File: src/rtl/bitfield_pipe.sv
// Two-stage ready/valid bit-field unit (cat, pad, bits, head, tail, optional rotate).
// Defining BITFIELD_ROTATE_EN enables the op-5 rotator; otherwise op 5 is reserved.
module bitfield_pipe #(
  parameter int IN_W  = 8,
  parameter int OUT_W = 16,
  localparam int SH_W = $clog2(IN_W) + 1
) (
  input  logic              clock,
  input  logic              reset,
  input  logic              io_in_valid,
  output logic              io_in_ready,
  input  logic [2:0]        io_in_op,
  input  logic              io_in_signed,
  input  logic [IN_W-1:0]   io_in_a,
  input  logic [IN_W-1:0]   io_in_b,
  input  logic [SH_W-1:0]   io_in_hi,
  input  logic [SH_W-1:0]   io_in_lo,
  output logic              io_out_valid,
  input  logic              io_out_ready,
  output logic [OUT_W-1:0]  io_out_bits,
  output logic              io_out_err,
  output logic              io_busy
);

  // One extra bit so field widths up to 2*IN_W are representable.
  localparam int FW_W = SH_W + 1;
  localparam logic [FW_W-1:0] IN_W_F  = FW_W'(IN_W);
  localparam logic [FW_W-1:0] CAT_W_F = FW_W'(2 * IN_W);

  logic              s1_v_q, s1_v_d;
  logic [2:0]        s1_op_q, s1_op_d;
  logic              s1_signed_q, s1_signed_d;
  logic [IN_W-1:0]   s1_a_q, s1_a_d;
  logic [IN_W-1:0]   s1_b_q, s1_b_d;
  logic [SH_W-1:0]   s1_hi_q, s1_hi_d;
  logic [SH_W-1:0]   s1_lo_q, s1_lo_d;
  logic              s2_v_q, s2_v_d;
  logic [OUT_W-1:0]  s2_bits_q, s2_bits_d;
  logic              s2_err_q, s2_err_d;

  logic              accept_s;
  logic              move_s;
  logic [OUT_W-1:0]  a_ext_s;
  logic [OUT_W-1:0]  val_s;
  logic [OUT_W-1:0]  mask_s;
  logic [OUT_W-1:0]  top_s;
  logic [OUT_W-1:0]  res_s;
  logic [FW_W-1:0]   fw_s;
  logic [FW_W-1:0]   hi_f_s;
  logic [FW_W-1:0]   lo_f_s;
  logic              sext_s;
  logic              sign_s;
  logic              err_s;

`ifdef BITFIELD_ROTATE_EN
  logic [SH_W-1:0]   rot_amt_s;
  logic [2*IN_W-1:0] rot_dbl_s;
  logic [IN_W-1:0]   rot_s;

  always_comb begin
    rot_amt_s = s1_lo_q % SH_W'(IN_W);
    rot_dbl_s = {s1_a_q, s1_a_q} << rot_amt_s;
    rot_s     = rot_dbl_s[2*IN_W-1:IN_W];
  end
`endif

  // Field extraction: val_s is right-justified raw data, fw_s its width.
  always_comb begin
    a_ext_s = OUT_W'(s1_a_q);
    hi_f_s  = {1'b0, s1_hi_q};
    lo_f_s  = {1'b0, s1_lo_q};
    val_s   = '0;
    fw_s    = '0;
    sext_s  = s1_signed_q;
    err_s   = 1'b0;
    case (s1_op_q)
      3'd0: begin
        val_s = OUT_W'({s1_a_q, s1_b_q});
        fw_s  = CAT_W_F;
      end
      3'd1: begin
        val_s = a_ext_s;
        fw_s  = IN_W_F;
      end
      3'd2: begin
        if ((hi_f_s < lo_f_s) || (hi_f_s >= IN_W_F)) begin
          err_s = 1'b1;
        end else begin
          val_s = a_ext_s >> s1_lo_q;
          fw_s  = hi_f_s - lo_f_s + FW_W'(1);
        end
      end
      3'd3: begin
        if ((lo_f_s == '0) || (lo_f_s > IN_W_F)) begin
          err_s = 1'b1;
        end else begin
          val_s = a_ext_s >> (IN_W_F - lo_f_s);
          fw_s  = lo_f_s;
        end
      end
      3'd4: begin
        if (lo_f_s >= IN_W_F) begin
          err_s = 1'b1;
        end else begin
          val_s = a_ext_s;
          fw_s  = IN_W_F - lo_f_s;
        end
      end
`ifdef BITFIELD_ROTATE_EN
      3'd5: begin
        val_s  = OUT_W'(rot_s);
        fw_s   = IN_W_F;
        sext_s = 1'b0;
      end
`endif
      default: begin
        err_s = 1'b1;
      end
    endcase

    // Sign bit is the top set bit of the width mask.
    mask_s = ~({OUT_W{1'b1}} << fw_s);
    top_s  = mask_s & ~(mask_s >> 1);
    sign_s = |(val_s & top_s);
    if (err_s) begin
      res_s = '0;
    end else if (sext_s && sign_s) begin
      res_s = (val_s & mask_s) | ~mask_s;
    end else begin
      res_s = val_s & mask_s;
    end
  end

  // Handshake and next-state for both stages.
  always_comb begin
    io_in_ready = !s1_v_q || !s2_v_q || io_out_ready;
    accept_s    = io_in_valid && io_in_ready;
    move_s      = s1_v_q && (!s2_v_q || io_out_ready);

    s1_op_d     = s1_op_q;
    s1_signed_d = s1_signed_q;
    s1_a_d      = s1_a_q;
    s1_b_d      = s1_b_q;
    s1_hi_d     = s1_hi_q;
    s1_lo_d     = s1_lo_q;
    if (accept_s) begin
      s1_v_d      = 1'b1;
      s1_op_d     = io_in_op;
      s1_signed_d = io_in_signed;
      s1_a_d      = io_in_a;
      s1_b_d      = io_in_b;
      s1_hi_d     = io_in_hi;
      s1_lo_d     = io_in_lo;
    end else if (move_s) begin
      s1_v_d = 1'b0;
    end else begin
      s1_v_d = s1_v_q;
    end

    s2_bits_d = s2_bits_q;
    s2_err_d  = s2_err_q;
    if (move_s) begin
      s2_v_d    = 1'b1;
      s2_bits_d = res_s;
      s2_err_d  = err_s;
    end else if (io_out_ready) begin
      s2_v_d = 1'b0;
    end else begin
      s2_v_d = s2_v_q;
    end
  end

  // Pipeline registers.
  always_ff @(posedge clock or posedge reset) begin
    if (reset) begin
      s1_v_q      <= 1'b0;
      s1_op_q     <= 3'd0;
      s1_signed_q <= 1'b0;
      s1_a_q      <= '0;
      s1_b_q      <= '0;
      s1_hi_q     <= '0;
      s1_lo_q     <= '0;
      s2_v_q      <= 1'b0;
      s2_bits_q   <= '0;
      s2_err_q    <= 1'b0;
    end else begin
      s1_v_q      <= s1_v_d;
      s1_op_q     <= s1_op_d;
      s1_signed_q <= s1_signed_d;
      s1_a_q      <= s1_a_d;
      s1_b_q      <= s1_b_d;
      s1_hi_q     <= s1_hi_d;
      s1_lo_q     <= s1_lo_d;
      s2_v_q      <= s2_v_d;
      s2_bits_q   <= s2_bits_d;
      s2_err_q    <= s2_err_d;
    end
  end

  assign io_out_valid = s2_v_q;
  assign io_out_bits  = s2_bits_q;
  assign io_out_err   = s2_err_q;
  assign io_busy      = s1_v_q || s2_v_q;

endmodule
File: config.mk
export PLATFORM = ihp-sg13g2
export DESIGN_NAME = bitfield_pipe
export DESIGN_NICKNAME = d
export VERILOG_FILES = /design/src/rtl/bitfield_pipe.sv
export SDC_FILE = /design/constraint.sdc
export NUM_CORES = 1
export LEC_CHECK = 0
export ABC_AREA = 0
export ABC_CLOCK_PERIOD_IN_PS = 2400
export BUFFER_PORTS_ARGS = -buffer_cell sg13g2_buf_2
export CORE_ASPECT_RATIO = 1.25
export CORE_UTILIZATION = 58
export DETAILED_ROUTE_END_ITERATION = 8
export PLACE_DENSITY = 0.83
export SYNTH_ARGS = -nofsm -noshare
export SYNTH_HDL_FRONTEND = slang
export SYNTH_SLANG_ARGS = --single-unit
File: constraint.sdc
create_clock -name clock -period 2.4 [get_ports clock]
set_input_delay 0.24 -clock clock [delete_from_list [all_inputs] [get_ports clock]]
set_output_delay 0.24 -clock clock [all_outputs]
set_load 0.02 [all_outputs]
==> results of run 1 <==
[cells in the final DEF, fill, tap and decap left out, drive strengths merged, types with 7 or more instances in the layout]
cell type / Yosys / layout
a22oi: 14 / 14
nor2b: 9 / 9
dfrbpq: 47 / 47
or2: 8 / 8
a21o: 11 / 11
nand2b: 15 / 15
and2: 11 / 11
inv: 13 / 14
a221oi: 12 / 12
nand3: 16 / 16
a21oi: 24 / 24
mux4: 7 / 7
nor4: 10 / 10
buf: 45 / 107
mux2: 42 / 42
nand2: 27 / 27
nor3: 9 / 9
o21ai: 38 / 38
nor2: 15 / 15
[kinds of logic (layout without fill, tap and decap cells)]
| kind of cell | count (synthesis) | in the layout | synth area share [%] |
|---|---|---|---|
| xor+xnor | 4 | 4 | 0.919 |
| compound gates | 99 | 99 | 16.5 |
| mux | 49 | 49 | 16.3 |
| flops | 47 | 47 | 36.4 |
| buf+inv | 58 | 121 | 9.19 |
| simple gates | 138 | 138 | 20.7 |
[final timing paths]
check / end / slack (ns) / depth (start not counted) / from
max: io_out_bits[13] / 0.27 / 11 / s1_lo_q[0]
min: s1_v_q / 0.17 / 2 / io_in_valid
max reg2reg: io_out_bits[13] / 0.27 / 11 / s1_lo_q[0]
min reg2reg: io_out_err / 0.32 / 1 / io_out_err
max in group asynchronous: io_out_bits[4] / 1.43 / 5 / reset
min in group asynchronous: s1_a_q[2] / 0.31 / 2 / reset
[report_power, final]
group | switching, mW | internal, mW
clock network | 0.166 | 0.139
logic | 0.397 | 0.321
registers | 0.0846 | 1.23
total | 0.648 | 1.69
[metrics by stage]
| stage | hold WS [ns] | util, % | worst slack [ns] | cell area (µm²) |
|---|---|---|---|---|
| final | 0.166 | 64.3 | 0.266 | 6760 |
| after global routing | 0.145 | 64.3 | 0.0695 | 6760 |
| after CTS | 0.155 | 64.3 | 0.278 | 6760 |
| after detailed placement | 0.308 | 63.0 | 0.287 | 6620 |
| after global placement | 0.296 | 63.0 | 0.393 | 6620 |
| after floorplan | 0.291 | - | 0.680 | 6320 |
[worst max-delay path, cell delays in order (launching register included)]
cell	delay, ns
dfrbpq_1	0.30
buf_1	0.29
buf_1	0.22
mux2_1	0.21
mux2_1	0.13
nand4_1	0.06
nand3b_1	0.14
o21ai_1	0.13
a21oi_1	0.12
nor4_2	0.12
buf_1	0.19
o21ai_1	0.10
[sequential cells by signal, indices dropped and copies added, names as in the netlist]
signal,count
s1_signed_q,1
s1_hi_q,4
s1_v_q,1
io_out_bits,16
s1_a_q,8
s1_op_q,3
s1_b_q,8
s1_lo_q,4
io_out_valid,1
io_out_err,1
[layout make-up]
type | instances | area (µm²) | area share, %
Clock inverter | 1 | 5.44 | 0.0806
Sequential cell | 47 | 2300 | 34.1
Timing Repair Buffer | 98 | 806 | 11.9
Inverter | 13 | 76.2 | 1.13
Multi-Input combinational cell | 290 | 3430 | 50.8
Clock buffer | 9 | 131 | 1.93
[routing by layer]
| layer | wire length, µm | part of all wire [%] | vias to the layer above |
|---|---|---|---|
| Metal4 | 1060 | 8.2 | 7 |
| Metal2 | 6600 | 51 | 1492 |
| Metal1 | - | - | 1589 |
| Metal5 | 48 | 0.37 | - |
| Metal3 | 5230 | 40 | 190 |
==> qor.csv, run 1 <==
stage,metric,value,unit
floorplan,well_tap_count,0,
routing,routed_wl,12900,µm
floorplan,die_y,152,µm
sta,slew_headroom,82.9,%
power,leakagePower,269,nW
grt,grt_pass1_wl,20700,µm
clock_network,clk_pin_slew,0.05,ns
floorplan,dieArea,19500,µm²
power,peakVddDrop,0.00603,V
clock_network,clkLatencyLatePin,0.24,ns
cells_and_area,fillers,541,
sta,period_needed,2.13,ns
floorplan,initial_core_util,60.1,%
grt,grtUsagemetal4,0.302,%
grt,grt_max_degree,9,
synth,synth_most_common_cell,dfrbpq_1,
clock_network,cts.sinks,47,
synth,synth.area.top_cells,"dfrbpq_1 (36%), mux2_1 (12%), o21ai_1 (5.5%)",
synth,netlist_instances,395,
sta,worst_slew_pin_slew,0.429,ns
grt,grt.metal2_usage,24.6,%
cells_and_area,fin_cells,458,
routing,via_per_inst,7.16,
cells_and_area,n_antenna_cell,0,
grt,top_usage_layer,Metal2,
clock_network,numCtsBuffers,9,
floorplan,coreArea,10500,µm²
sta,tns,0,ns
synth,netlist_area,6320,µm²
sta,fmax,469,MHz
routing,num_vias,3278,
routing,wire_per_inst,28.3,µm
clock_network,cts_resized,0,
cells_and_area,syn2layout_area_growth,6.92,%
grt,gr-total-overflow,0,
sta,hold_viol,0,
clock_network,cts_setup_buffers,0,
critical_path,worstPathRequired,2.51,ns
critical_path,cp_data_arrival_time,2.24,ns
placement,dp_hpwl,10200,µm
synth,synth_top_area_cell,dfrbpq_1,
clock_network,cts_tree,done,
sta,rsz0062_at_grt,no,
critical_path,worst-setup-path-type,flip-flop to flip-flop,
grt,use_metal3,13.5,%
power,pwr_density_cell,346,nW/µm²
synth,ys_types,38,
routing,drtIter0Drc,251,
placement,gp_congestion,0.554,
clock_network,cts-root-buf,buf_4,
run,maxCapViolations,0,
routing,drc,0,
status,run_status,"complete, no violations",
sta,setup_viol,0,
grt,grt_pass1_vias,3246,
floorplan,die_width,128,µm
grt,antenna_found_initial,0,
clock_network,clk_path_buf_depth,2,
synth,yosys_register_bits,47,
clock_network,holdBufCountCts,0,
floorplan,ios,52,
sta,drv_fanout,0,
grt,grt_usage,9.36,%
routing,first_pass_iters,5,
critical_path,cp_max_fo,8,
synth,syn-mean-instance-area,16.0,µm²
placement,dp.cells,448,
synth,synth_commonest_cells,"dfrbpq_1 (47), mux2_1 (42), o21ai_1 (38)",
synth,ys_seq_area_share,36.4,%
critical_path,cp-start-kind,flip-flop,
synth,ys.flop_type,dfrbpq_1,
clock_network,cts_max_level,3,
synth,yosysWarnings,1,
synth,synth_nets,427,
placement,port_buffers,51,
routing,antenna_left,0,
power,power.total,2.34,mW
critical_path,end_kind,flip-flop,
min_path,hp-class,input port to flip-flop,
synth,yosysTopAreaCellShare,36.4,%
sta,finClkSkew,0.00655,ns
sta,min_period_over_period,88.9,%
sta,slew_violations,0,
floorplan,fp-row-count,30,
cells_and_area,drive_gt1_share,15.9,%
cells_and_area,layout.nets,491,
No activity file was read; power rests on OpenSTA's default activity.
==> inputs of run 2 (changes only) <==
--- a/config.mk
+++ b/config.mk
@@ -13,4 +13,5 @@
 export DETAILED_ROUTE_END_ITERATION = 8
 export PLACE_DENSITY = 0.83
+export SETUP_SLACK_MARGIN = 0.15
 export SYNTH_ARGS = -nofsm -noshare
 export SYNTH_HDL_FRONTEND = slang
==> constraint.sdc (replaced) <==
create_clock -name clock -period 2.4 [get_ports clock]
set_input_delay 0.48 -clock clock [delete_from_list [all_inputs] [get_ports clock]]
set_output_delay 0.48 -clock clock [all_outputs]
set_load 0.02 [all_outputs]
==> run 2 against run 1 <==
  * Register-to-register slack gained 0.08 ns
  * Power increased by 0.35%
  * Clock skew increased by 0.0028 ns
  * Clock power is essentially flat
  * Non-clock buffer count up 4
  * Sequential share of layout area is 0.18 points lower
  * Core utilization rose by 0.35 points
  * Setup slack gained 0.084 ns
  * Via count rose by 0.21%
  * Wire length is 1.5% higher
  * Sequential power hardly changed
  * Critical endpoint is now io_out_bits[14]
  * Highest routed layer unchanged
==> qor.csv, run 2 (synthesis gave the netlist of run 1 again) <==
stage,metric,value,unit,change
critical_path,cp_cell_sequence,buf_1 > buf_1 > or3_1 > nand4_1 > a21oi_1 > a21oi_2 > buf_1 > or4_1 > nand3_1 > nor4_2 > buf_2 > o21ai_1,,was buf_1 > buf_1 > mux2_1 > mux2_1 > nand4_1 > nand3b_1 > o21ai_1 > a21oi_1 > nor4_2 > buf_1 > o21ai_1
grt,grt_pass1_vias,3269,,"was 3,246"
critical_path,worstPathRequired,2.50,ns,was 2.51 ns
floorplan,initial_core_util,60.1,%,unchanged
floorplan,well_tap_count,0,,unchanged
clock_network,clk_path_buf_depth,2,,unchanged
power,pwr_density_cell,345,nW/µm²,was 346 nW/µm²
grt,gr-total-overflow,0,,unchanged
cells_and_area,drive_gt1_share,16.7,%,was 15.9%
clock_network,cts-root-buf,buf_4,,unchanged
floorplan,die_width,128,µm,unchanged
grt,grt_pass1_wl,21200,µm,"was 20,700 µm"
cells_and_area,n_antenna_cell,0,,unchanged
critical_path,crit_top_cell,buf_1,,unchanged
sta,period_needed,2.05,ns,was 2.13 ns
status,run_status,"complete, no violations",,unchanged
routing,drtIter0Drc,246,,was 251
sta,fmax,488,MHz,was 469 MHz
routing,via_per_inst,7.11,,was 7.16
clock_network,numCtsBuffers,9,,unchanged
grt,grt_max_degree,9,,unchanged
cells_and_area,fillers,556,,was 541
cells_and_area,layout.nets,495,,was 491
routing,drc,0,,unchanged
sta,hold_viol,0,,unchanged
power,peakVddDrop,0.00492,V,was 0.00603 V
floorplan,fp-row-count,30,,unchanged
sta,tns,0,ns,unchanged
critical_path,max_stage_delay,0.24,ns,was 0.30 ns
placement,dp_hpwl,10500,µm,"was 10,200 µm"
critical_path,worstPathBufferInverterCount,4,,was 3
clock_network,clkLatencyLatePin,0.23,ns,was 0.24 ns
placement,placed_cell_area,6630,µm²,was 6620 µm²
placement,dp_slack,0.317,ns,was 0.287 ns
critical_path,cp_top_family,simple AND/OR/NAND/NOR gates,,was buffers and inverters
sta,rsz0062_at_grt,no,,unchanged
sta,setup_viol,0,,unchanged
sta,finClkSkew,0.00935,ns,was 0.00655 ns
routing,num_vias,3285,,"was 3,278"
sta,drv_fanout,0,,unchanged
cells_and_area,syn2layout_area_growth,7.50,%,was 6.92%
critical_path,cp_data_arrival_time,2.15,ns,was 2.24 ns
sta,hold-worst-slack,0.310,ns,was 0.166 ns
floorplan,die_y,152,µm,unchanged
clock_network,cts_max_level,3,,unchanged
cells_and_area,final_common_cell,buf_2,,unchanged
grt,antenna_found_initial,0,,unchanged
critical_path,critPathSlowestCell,or3_1,,was dfrbpq_1
floorplan,dieArea,19500,µm²,unchanged
cells_and_area,design_area,6790,µm²,was 6760 µm²
sta,setup_ws,0.350,ns,was 0.266 ns
placement,port_buffers,51,,unchanged
cells_and_area,largest_reg_flops,16,,unchanged
sta,slew_headroom,80.8,%,was 82.9%
power,power.total,2.34,mW,about the same
critical_path,worst-setup-path-type,flip-flop to flip-flop,,unchanged
run,maxCapViolations,0,,unchanged
placement,gp_congestion,0.532,,was 0.554
clock_network,clk_pin_slew,0.05,ns,about the same
clock_network,holdBufCountCts,0,,unchanged
routing,first_pass_iters,5,,unchanged
sta,worst_slew_pin_slew,0.480,ns,was 0.429 ns
sta,slew_violations,0,,unchanged
grt,grt_usage,9.55,%,was 9.36%
routing,antenna_left,0,,unchanged
critical_path,cp_max_fo,8,,unchanged
routing,routed_wl,13100,µm,"was 12,900 µm"
sta,min_period_over_period,85.4,%,was 88.9%
critical_path,end_kind,flip-flop,,unchanged
cells_and_area,final_cell_mix,"buf_2 (56), dfrbpq_1 (47), buf_1 (46)",,"was buf_2 (52), dfrbpq_1 (47), buf_1 (46)"
critical_path,cp-start-kind,flip-flop,,unchanged
clock_network,cts.sinks,47,,unchanged
power,leakagePower,264,nW,was 269 nW
clock_network,cts_tree,done,,unchanged
routing,wire_per_inst,28.4,µm,was 28.3 µm
floorplan,ios,52,,unchanged
floorplan,coreArea,10500,µm²,unchanged
min_path,hp-class,flip-flop to flip-flop,,was input port to flip-flop
[run 2: worst min-delay path, stage by stage, from the launching register on]
cell	delay (ns)
dfrbpq_1	0.18
inv_1	0.04
o21ai_1	0.06
[run 2: cell type report]
class                      count  area [µm²]  area share, %
timing repair buffer         102         842           12.4
sequential                    47        2300           33.9
inverter                      13        76.2           1.12
multi-input combinational    290        3430           50.6
clock buffer                   9         131           1.92
clock inverter                 1        5.44         0.0801
[run 2: where the power goes]
part           switching, mW  total, mW  internal (mW)
sequential            0.0826       1.31           1.23
clock                  0.167      0.306          0.139
combinational          0.403      0.728          0.325
[run 2: final timing paths]
kind	startpoint	to	slack (ns)	depth (start not counted)
min in group asynchronous	reset	s1_b_q[1]	0.53	2
min	io_out_bits[0]	io_out_bits[0]	0.31	2
max reg2reg	s1_lo_q[2]	io_out_bits[14]	0.35	12
min reg2reg	io_out_bits[0]	io_out_bits[0]	0.31	2
max in group asynchronous	reset	io_out_bits[0]	1.27	5
max	s1_lo_q[2]	io_out_bits[14]	0.35	12
[run 2: metrics by stage]
stage | std cells | utilization (%)
2_1_floorplan | 395 | -
5_1_grt | 462 | 64.6
4_1_cts | 459 | 64.4
6_report | 462 | 64.6
3_3_place_gp | 449 | 63.1
3_5_place_dp | 449 | 63.1
[run 2: repair_timing]
item                                    in CTS  in global routing
endpoints found under the setup margin       0                 14
setup buffers                                0                  3
resized for setup                            0                  3
[run 2: metal layers]
layer	wire (µm)	global-route usage (%)	part of all wire [%]	vias to the layer above
Metal1	-	-	-	1596
Metal2	6810	25.5	52	1479
Metal3	5050	13.3	38	206
Metal4	1270	0.511	9.7	4
Metal5	10	0	0.076	-
==> inputs of run 3 (changes only) <==
Settings changed: ABC_CLOCK_PERIOD_IN_PS 2400 to 2000.
Clock period 2.4 ns to 2 ns, I/O delays scaled along.
==> run 3 against run 2 <==
  * Setup slack got worse by 0.17 ns
  * Cell count increased by 8.0%
  * Via count increased by 7.1%
  * Wire length increased by 7.9%
  * Flip-flop and latch count unchanged
  * Power increased by 25%
  * Clock skew increased by 0.0012 ns
  * Count of clock-buffer cells in the layout unchanged
  * Critical path depth decreased by 1
==> qor.csv, run 3 (synthesis gave the netlist of run 1 again) <==
stage,metric,value,unit,change
status,run_status,"complete, no violations",,unchanged
critical_path,cp_max_fo,7,,was 8
grt,grt_usage,9.84,%,was 9.55%
cells_and_area,layout.nets,532,,was 495
critical_path,rr_endpoint,io_out_bits[13],,was io_out_bits[14]
critical_path,cp-start-kind,flip-flop,,unchanged
sta,worst_slew_pin_slew,0.301,ns,was 0.480 ns
sta,min_period_over_period,90.9,%,was 85.4%
power,pwr_density_cell,405,nW/µm²,was 345 nW/µm²
routing,drc,0,,unchanged
sta,setup_ws,0.181,ns,was 0.350 ns
critical_path,end_kind,flip-flop,,unchanged
routing,antenna_left,0,,unchanged
clock_network,cts_max_level,3,,unchanged
routing,first_pass_iters,5,,unchanged
routing,wl_metal3,5480,µm,was 5050 µm
clock_network,cts-root-buf,buf_4,,unchanged
floorplan,die_width,128,µm,unchanged
min_path,hp-class,flip-flop to flip-flop,,unchanged
routing,routed_wl,14200,µm,"was 13,100 µm"
routing,wirelength_metal2,7360,µm,was 6810 µm
routing,drtIter0Drc,381,,was 246
critical_path,critPathSlowestCell,dfrbpq_2,,was or3_1
placement,placed_cell_area,6730,µm²,was 6630 µm²
sta,slew_headroom,88.0,%,was 80.8%
grt,antenna_found_initial,0,,unchanged
grt,grt_max_degree,9,,unchanged
cells_and_area,final_cell_mix,"buf_2 (68), buf_1 (58), mux2_1 (42)",,"was buf_2 (56), dfrbpq_1 (47), buf_1 (46)"
grt,gr-total-overflow,0,,unchanged
cells_and_area,design_area,7240,µm²,was 6790 µm²
critical_path,cp_cell_sequence,nand2b_2 > buf_1 > nor3_2 > buf_2 > or3_1 > a21oi_1 > o21ai_1 > nand3_1 > nor4_2 > buf_4 > o21ai_1,,was buf_1 > buf_1 > or3_1 > nand4_1 > a21oi_1 > a21oi_2 > buf_1 > or4_1 > nand3_1 > nor4_2 > buf_2 > o21ai_1
routing,top_layer_used,Metal5,,unchanged
grt,grt_pass1_vias,3236,,"was 3,269"
power,leakagePower,251,nW,was 264 nW
clock_network,cts.sinks,47,,unchanged
sta,rsz0062_at_grt,yes,,was no
clock_network,holdBufCountCts,0,,unchanged
floorplan,die_y,152,µm,unchanged
clock_network,clk_path_buf_depth,2,,unchanged
sta,slew_violations,0,,unchanged
sta,tns,0,ns,unchanged
critical_path,cp_data_arrival_time,1.93,ns,was 2.15 ns
cells_and_area,n_antenna_cell,0,,unchanged
clock_network,clk_pin_slew,0.05,ns,about the same
floorplan,well_tap_count,0,,unchanged
min_path,holdPathStages,2,,unchanged
critical_path,cp_top_family,simple AND/OR/NAND/NOR gates,,unchanged
routing,num_vias,3518,,"was 3,285"
placement,dp_slack,0.0380,ns,was 0.317 ns
critical_path,worstPathBufferInverterCount,3,,was 4
placement,dp_hpwl,10800,µm,"was 10,500 µm"
critical_path,r2r_cells,11,,was 12
sta,period_needed,1.82,ns,was 2.05 ns
sta,fmax,550,MHz,was 488 MHz
cells_and_area,final_common_cell,buf_2,,unchanged
cells_and_area,fin_cells,499,,was 462
clock_network,cts_tree,done,,unchanged
floorplan,fp-row-count,30,,unchanged
placement,port_buffers,51,,unchanged
floorplan,coreArea,10500,µm²,unchanged
sta,drv_fanout,0,,unchanged
cells_and_area,drive_gt1_share,23.2,%,was 16.7%
routing,wire_per_inst,28.4,µm,about the same
sta,finClkSkew,0.0105,ns,was 0.00935 ns
critical_path,rr_startpoint,s1_hi_q[0],,was s1_lo_q[2]
critical_path,worst-setup-path-type,flip-flop to flip-flop,,unchanged
routing,wl_metal4,1290,µm,was 1270 µm
sta,hold_viol,0,,unchanged
placement,gp_congestion,0.551,,was 0.532
routing,via_per_inst,7.05,,was 7.11
clock_network,numCtsBuffers,9,,unchanged
floorplan,ios,52,,unchanged
placement,dp.cells,461,,was 449
run,maxCapViolations,0,,unchanged
power,power.total,2.93,mW,was 2.34 mW
sta,setup_viol,0,,unchanged
critical_path,ff2ff_setup_slack,0.18,ns,was 0.35 ns
cells_and_area,syn2layout_area_growth,14.5,%,was 7.50%
grt,grt_pass1_wl,21600,µm,"was 21,200 µm"
floorplan,initial_core_util,60.1,%,unchanged
floorplan,dieArea,19500,µm²,unchanged
min_path,min-delay-start,io_out_bits[0],,unchanged
critical_path,crit_top_cell,o21ai_1,,was buf_1
critical_path,max_stage_delay,0.20,ns,was 0.24 ns
cells_and_area,largest_reg_flops,16,,unchanged
clock_network,clkLatencyLatePin,0.24,ns,was 0.23 ns
power,peakVddDrop,0.00409,V,was 0.00492 V
critical_path,worstPathRequired,2.11,ns,was 2.50 ns
min_path,holdPathEnd,io_out_bits[0],,unchanged
[run 3: cell types whose count changed in the layout (fill, tap and decap cells not counted), sizes merged]
cell  previous run  this run
buf            111       148
[run 3: final cells by class]
cell class | count | area [µm²]
clock buffer | 9 | 131
clock inverter | 1 | 5.44
sequential | 47 | 2320
fill | 504 | 3270
multi-input combinational | 290 | 3460
inverter | 13 | 78.0
timing repair buffer | 139 | 1240
[run 3: worst reg2reg max path: stages, from the launching register on]
cell	delay, ns
dfrbpq_2	0.20
nand2b_2	0.12
buf_1	0.09
nor3_2	0.19
buf_2	0.15
or3_1	0.10
a21oi_1	0.08
o21ai_1	0.15
nand3_1	0.16
nor4_2	0.20
buf_4	0.17
o21ai_1	0.07
[run 3: worst max-delay path by stage]
| stage | start | endpoint | slack (ns) | depth (start not counted) |
|---|---|---|---|---|
| CTS | s1_lo_q[0] | io_out_bits[13] | 0.15 | 11 |
| global placement | s1_lo_q[0] | io_out_bits[7] | 0.11 | 11 |
| detailed placement | s1_lo_q[2] | io_out_bits[14] | 0.04 | 11 |
| floorplan | s1_lo_q[0] | io_out_bits[2] | 0.28 | 10 |
| finish | s1_hi_q[0] | io_out_bits[13] | 0.18 | 11 |
| global route | s1_hi_q[0] | io_out_bits[13] | 0.07 | 11 |
[run 3: metal layers]
metal,up-vias,track usage (%)
Metal3,209,13.8
Metal2,1630,25.9
Metal5,-,0
Metal4,8,0.906
Metal1,1671,-
[run 3: repair_timing]
item | 4_1_cts | 5_1_grt
pin swaps | 3 | 27
endpoints found under the setup margin | 14 | 15
resized for setup | 9 | 39
gates cloned | 0 | 0
setup buffers | 2 | 26
[run 3: metrics by stage]
| step | hold slack [ns] | util [%] |
|---|---|---|
| after floorplan | 0.291 | - |
| after global placement | 0.295 | 64.0 |
| after detailed placement | 0.300 | 64.0 |
| after CTS | 0.313 | 65.7 |
| after global routing | 0.310 | 68.9 |
| final | 0.312 | 68.9 |
[run 3: where the power goes]
part,internal (mW),switching (mW),total (mW)
registers,1.48,0.101,1.58
logic,0.457,0.519,0.976
clock network,0.167,0.209,0.376
total,2.10,0.829,2.93
